**config.mk**
```make
export PLATFORM = ihp-sg13g2
export DESIGN_NAME = reg_read_scoreboard
export DESIGN_NICKNAME = d
export VERILOG_FILES = /design/src/rtl/reg_read_scoreboard.sv
export SDC_FILE = /design/constraint.sdc
export NUM_CORES = 2
export LEC_CHECK = 0
export ABC_AREA = 1
export BUFFER_PORTS_ARGS = -buffer_cell sg13g2_buf_2
export CAP_MARGIN = 10
export CORE_AREA = 25 25 473 476
export DETAILED_ROUTE_END_ITERATION = 12
export DIE_AREA = 0 0 498 501
export HOLD_SLACK_MARGIN = 0.08
export PLACE_DENSITY_LB_ADDON = 0.08
export SYNTH_ARGS = -nofsm -noshare
export SYNTH_HDL_FRONTEND = slang
export SYNTH_SLANG_ARGS = --single-unit
```
**constraint.sdc**
```tcl
create_clock -name clk -period 3.35 [get_ports clk]
set_input_delay 0.1675 -clock clk [delete_from_list [all_inputs] [get_ports clk]]
set_output_delay 0.1675 -clock clk [all_outputs]
set_load 0.01 [all_outputs]
```
**src/rtl/reg_read_scoreboard.sv**
```systemverilog
// 32-entry register file with two combinational read ports, one write-back port and a per-register pending-write scoreboard.
// Optional macro REG_READ_BYPASS_EN enables same-cycle write-through and retire-aware hazard checks.
module reg_read_scoreboard #(
  parameter int DATA_W = 32,
  parameter int CNT_W  = 2
) (
  input  logic              clk,
  input  logic              rst,
  input  logic              issue_valid,
  input  logic              issue_we,
  input  logic [4:0]        issue_rw,
  input  logic [4:0]        rs_id,
  input  logic [4:0]        rt_id,
  input  logic              rs_used,
  input  logic              rt_used,
  input  logic              wb_we,
  input  logic [4:0]        wb_rw,
  input  logic [DATA_W-1:0] wb_data,
  output logic [DATA_W-1:0] rs_data,
  output logic [DATA_W-1:0] rt_data,
  output logic              stall_id,
  output logic              issue_fire
);

  localparam logic [CNT_W-1:0] CNT_MAX = {CNT_W{1'b1}};

  logic [31:0][DATA_W-1:0] regs_rd;
  logic [31:0][CNT_W-1:0]  pend;
  logic                    wb_active;
  logic                    issue_inc;
  logic                    rs_hazard;
  logic                    rt_hazard;
  logic                    full_hazard;

  assign wb_active = wb_we & (wb_rw != 5'd0);
  assign issue_inc = issue_fire & issue_we & (issue_rw != 5'd0);

  genvar gi;
  generate
    for (gi = 0; gi < 32; gi++) begin : g_reg
      if (gi == 0) begin : g_zero
        assign regs_rd[gi] = '0;
        assign pend[gi]    = '0;
      end else begin : g_live
        logic [DATA_W-1:0] word_q;
        logic [CNT_W-1:0]  cnt_q;
        logic [CNT_W-1:0]  cnt_d;
        logic              hit_wb;
        logic              hit_issue;

        assign hit_wb    = wb_active & (wb_rw == 5'(gi));
        assign hit_issue = issue_inc & (issue_rw == 5'(gi));

        // A decrement at zero is a protocol error; hold at zero instead of wrapping.
        always_comb begin
          cnt_d = cnt_q;
          if (hit_issue && !hit_wb) begin
            cnt_d = cnt_q + 1'b1;
          end else if (hit_wb && !hit_issue && (cnt_q != '0)) begin
            cnt_d = cnt_q - 1'b1;
          end
        end

        always_ff @(posedge clk) begin
          if (rst) begin
            word_q <= '0;
            cnt_q  <= '0;
          end else begin
            cnt_q <= cnt_d;
            if (hit_wb) begin
              word_q <= wb_data;
            end
          end
        end

        assign regs_rd[gi] = word_q;
        assign pend[gi]    = cnt_q;
      end
    end
  endgenerate

`ifdef REG_READ_BYPASS_EN
  logic rs_retire;
  logic rt_retire;
  logic rw_retire;

  assign rs_retire = wb_active & (wb_rw == rs_id);
  assign rt_retire = wb_active & (wb_rw == rt_id);
  assign rw_retire = wb_active & (wb_rw == issue_rw);

  assign rs_data = rs_retire ? wb_data : regs_rd[rs_id];
  assign rt_data = rt_retire ? wb_data : regs_rd[rt_id];

  // The retiring write no longer counts as pending, so only the last one clears the hazard.
  assign rs_hazard = rs_used & (rs_id != 5'd0) & (pend[rs_id] != '0)
                   & ~(rs_retire & (pend[rs_id] == CNT_W'(1)));
  assign rt_hazard = rt_used & (rt_id != 5'd0) & (pend[rt_id] != '0)
                   & ~(rt_retire & (pend[rt_id] == CNT_W'(1)));
  assign full_hazard = issue_we & (issue_rw != 5'd0) & (pend[issue_rw] == CNT_MAX) & ~rw_retire;
`else
  assign rs_data = regs_rd[rs_id];
  assign rt_data = regs_rd[rt_id];

  assign rs_hazard   = rs_used & (rs_id != 5'd0) & (pend[rs_id] != '0);
  assign rt_hazard   = rt_used & (rt_id != 5'd0) & (pend[rt_id] != '0);
  assign full_hazard = issue_we & (issue_rw != 5'd0) & (pend[issue_rw] == CNT_MAX);
`endif

  assign stall_id   = issue_valid & (rs_hazard | rt_hazard | full_hazard);
  assign issue_fire = issue_valid & ~stall_id;

endmodule

```
==> summary.md <==
| Metric | Value |
|---|---|
| Outcome | `complete, but fails checks` |
| Failing checks | `fanout limit` |
| Total Die Area | `0.249 mm^2` |
| Switch share | `18.7%` |
| Clock Skew | `0.00742 ns` |
| Crit-path max FO | `8` |
| Clock transition at path regs | `0.03 ns` |
| Cell family with most CP delay | `buffers and inverters` |
| Buffers on Ports | `124` |
| Routed wire per std cell | `38.1 um` |
| Hold Vio Cnt, Final | `0` |
| CP startpoint kind | `input port` |
| Critical path type | `in -> out` |
| Post-synthesis instance total | `7707` |
| GR Overflow Total | `0` |
| Simple-gate share of the synthesized area | `12.9%` |
| CTS sink cnt | `1054` |
| Max Clk Rate | `337 MHz` |
| Most common cell after layout, fill and taps aside | `a21oi_1` |
| First-pass GRT wire length | `508 mm` |
| Nets | `9439` |
| Pin count of the biggest net entering global routing | `17` |
| Main combinational cell family by area after synthesis | `compound AO/OA/AOI/OAI gates` |
| Data required, critical path | `3.18 ns` |
| H-tree depth | `5` |
| Worst skew pair latency | `0.42 ns` |
| Syn Std Cell Area | `0.110 mm^2` |
| PostCTS Resize Cnt | `0` |
| Xor and xnor fraction of the mapped netlist area | `0%` |
| Most frequent cells in the layout | `a21oi_1 (1527), o21ai_1 (1373), buf_1 (1082)` |
| Hold_sp | `issue_rw[0]` |
| Largest cells by area after synthesis | `dfrbpq_1 (47%), a21oi_1 (13%), o21ai_1 (11%)` |
| Vias per inst | `6.94` |
| Compound-gate portion of the synthesized area | `29.9%` |
| Core area | `0.200 mm^2` |
| Syn. warnings | `1` |
| Fill count | `10.4k` |
| Relative slew slack | `70.7%` |
| TritonCTS clock tree | `built` |
| Final setup violation count | `0` |
| Post-route setup slack | `0.382 ns` |
| Fin. max-slew vios | `0` |
| Yosys top cell by area | `dfrbpq_1` |
| Worst setup EP type | `primary output` |
| Register area | `0.0516 mm^2` |
| Drc violations | `0` |
| WL final | `358 mm` |
| CTS Buf Count | `181` |
| Pleak | `5.04 uW` |
| Logic gate share of total power | `7.0%` |
| GRT Metal4 Usage | `2.06%` |
| RSZ-0062 raised after global routing | `no` |
| Sequential share of power | `54.5%` |
| Grt Metal2 use | `39.6%` |
| Vias in the first global route | `61.2k` |
| Synthesis-to-finish area growth | `17.3%` |
| Grt Metal3 use | `30.6%` |
| Worst path slowest cell | `nand4_1` |
| Crit path from | `rt_id[0]` |
| Clock Root Buffer | `buf_16` |
| FF-to-FF Start | `g_reg[31].g_live.cnt_q[1]` |
| Mux share of post-synthesis cell area | `0.165%` |
| Crit-path max cell delay | `0.32 ns` |
| Postcts setup bufs | `0` |
| Power Density | `246 mW/mm^2` |
| GPL Wtd Cong | `0.540` |
| GRT busiest layer | `Metal2` |
| Row count | `118` |
| DRT Pass-1 Iters | `5` |
| CP cell instances | `buf_2 -> buf_2 -> buf_1 -> buf_1 -> buf_1 -> buf_1 -> buf_1 -> buf_1 -> buf_1 -> a21oi_1 -> o21ai_1 -> nand3_1 -> nand3_1 -> nand4_1 -> buf_2` |
| Post-synth top area share | `47.0%` |
| Max Root-Sink Buffers | `4` |
| Initial antenna violation count | `6` |
| Ratio of cells with drive above 1 in the final layout | `5.37%` |
| Setup TNS | `0 ns` |
| Multi-input gate area | `0.0472 mm^2` |
| Register area share after synthesis | `47.0%` |
| Internal power | `25800 uW` |
| Pins over their fanout limit | `1` |
| Most common cell on crit path | `buf_1` |
| Worst min-delay path category | `in -> reg` |
| Die X | `498 um` |
| Vias | `65.1k` |
| Antenna viol nets, final | `0` |
| Max Cap Viol | `0` |
| Pre-CTS setup slack | `0.417 ns` |
| Post-route minimum period | `2.97 ns` |
| Pin slew with the least headroom to its limit | `0.736 ns` |
| Tapcells | `0` |
| FF+latch count, synth | `1054` |
| Crit path arrival time | `2.80 ns` |
| Clock share of power | `38.5%` |
| Post-DP HPWL | `278 mm` |
| Avg Synthesized Cell Area | `14.3 um^2` |
| Die height | `501 um` |
| Starting Density | `55.0%` |
| Netlist cell types | `33` |
| Psw | `5930 uW` |
| Drt first-iter violations | `6593` |
| Worst Path Buf+Inv | `10` |
| Crit share post-route | `88.6%` |
| Total global routing track utilization | `17.9%` |
| Ports | `125` |
| VDD IR max | `11.6 mV` |
==> logic make-up (layout without fill, tap and decap cells) <==
kind of cell           after synthesis  in the layout
AO/OA/AOI/OAI                     3427           3427
buffers and inverters             1557           2180
flip-flops                        1054           1054
multiplexers                        10             10
other                                1           1059
AND/OR/NAND/NOR                   1658           1658
==> cell type report <==
cell class | instances | area share [%]
flip-flops and latches | 1054 | 40.1
multi-input cells | 5095 | 36.6
repair buffers | 1302 | 7.91
clock buffers | 185 | 6.51
tie cells | 1054 | 5.94
inverters | 692 | 2.96
diodes | 5 | 0.0211
clock inverters | 1 | 0.00563
==> power by group through the flow <==
| stage | registers (uW) | logic [uW] | clock network [uW] |
|---|---|---|---|
| 2_1_floorplan | 17400 | 1260 | 0 |
| 3_3_place_gp | 17400 | 2070 | 0 |
| 3_5_place_dp | 17400 | 2090 | 0 |
| 4_1_cts | 17300 | 2140 | 12100 |
| 5_1_grt | 17300 | 2400 | 12600 |
| 6_report | 17300 | 2220 | 12200 |
==> path summary, 6_finish.rpt <==
kind | slack, ns | end | cells past startpoint
worst max-delay path | 0.38 | rt_data[20] | 15
worst max register to register | 0.90 | g_reg[19].g_live.cnt_q[1] | 14
worst min-delay path | 0.17 | g_reg[19].g_live.cnt_q[1] | 6
worst min register to register | 0.30 | g_reg[17].g_live.word_q[17] | 2
==> layer usage <==
layer | up-vias | routed length, um
Metal1 | 30096 | -
Metal2 | 30488 | 149000
Metal3 | 4289 | 168000
Metal4 | 233 | 36800
Metal5 | - | 3530
==> cells in the mapped netlist (all sizes together) <==
library cell  count
or3              13
inv             692
o21ai          1373
nand4           107
nor2b            53
nand3b           17
and2             11
nor4              7
nor3             17
nand2           622
a22oi           303
a21o             19
dfrbpq         1054
nand2b           36
mux2             10
tiehi             1
nand3           516
buf             865
a221oi          184
and3              9
nor2            250
a21oi          1548
==> per-stage QoR <==
stage               util (%)  instances  cell area (um^2)  power, uW  hold slack (ns)
floorplan                  -       8760            117000      18700            0.276
global placement        60.1       9161            120000      19500            0.285
detailed placement      60.1       9161            120000      19500            0.289
CTS                     64.6       9383            129000      31600           0.0862
global route            64.6       9388            129000      32300            0.123
finish                  64.6       9388            129000      31800            0.173
==> state kept, by name, indices dropped and copies added, names as in the netlist <==
| signal | flops |
|---|---|
| g.g_live.word_q | 992 |
| g.g_live.cnt_q | 62 |
==> worst min-delay path: cells and delay by family <==
family	cells	cell delay [ns]
and+or+nand+nor	4	0.25
buffers and inverters	1	0.08
AOI/OAI and AO/OA	1	0.05
==> what timing repair did <==
item | in CTS | in global routing
hold endpoints to repair | 293 | 0
endpoints found under the setup margin | 0 | 0
hold buffers | 36 | 0
Note: power is estimated with default switching activity, not from simulation.
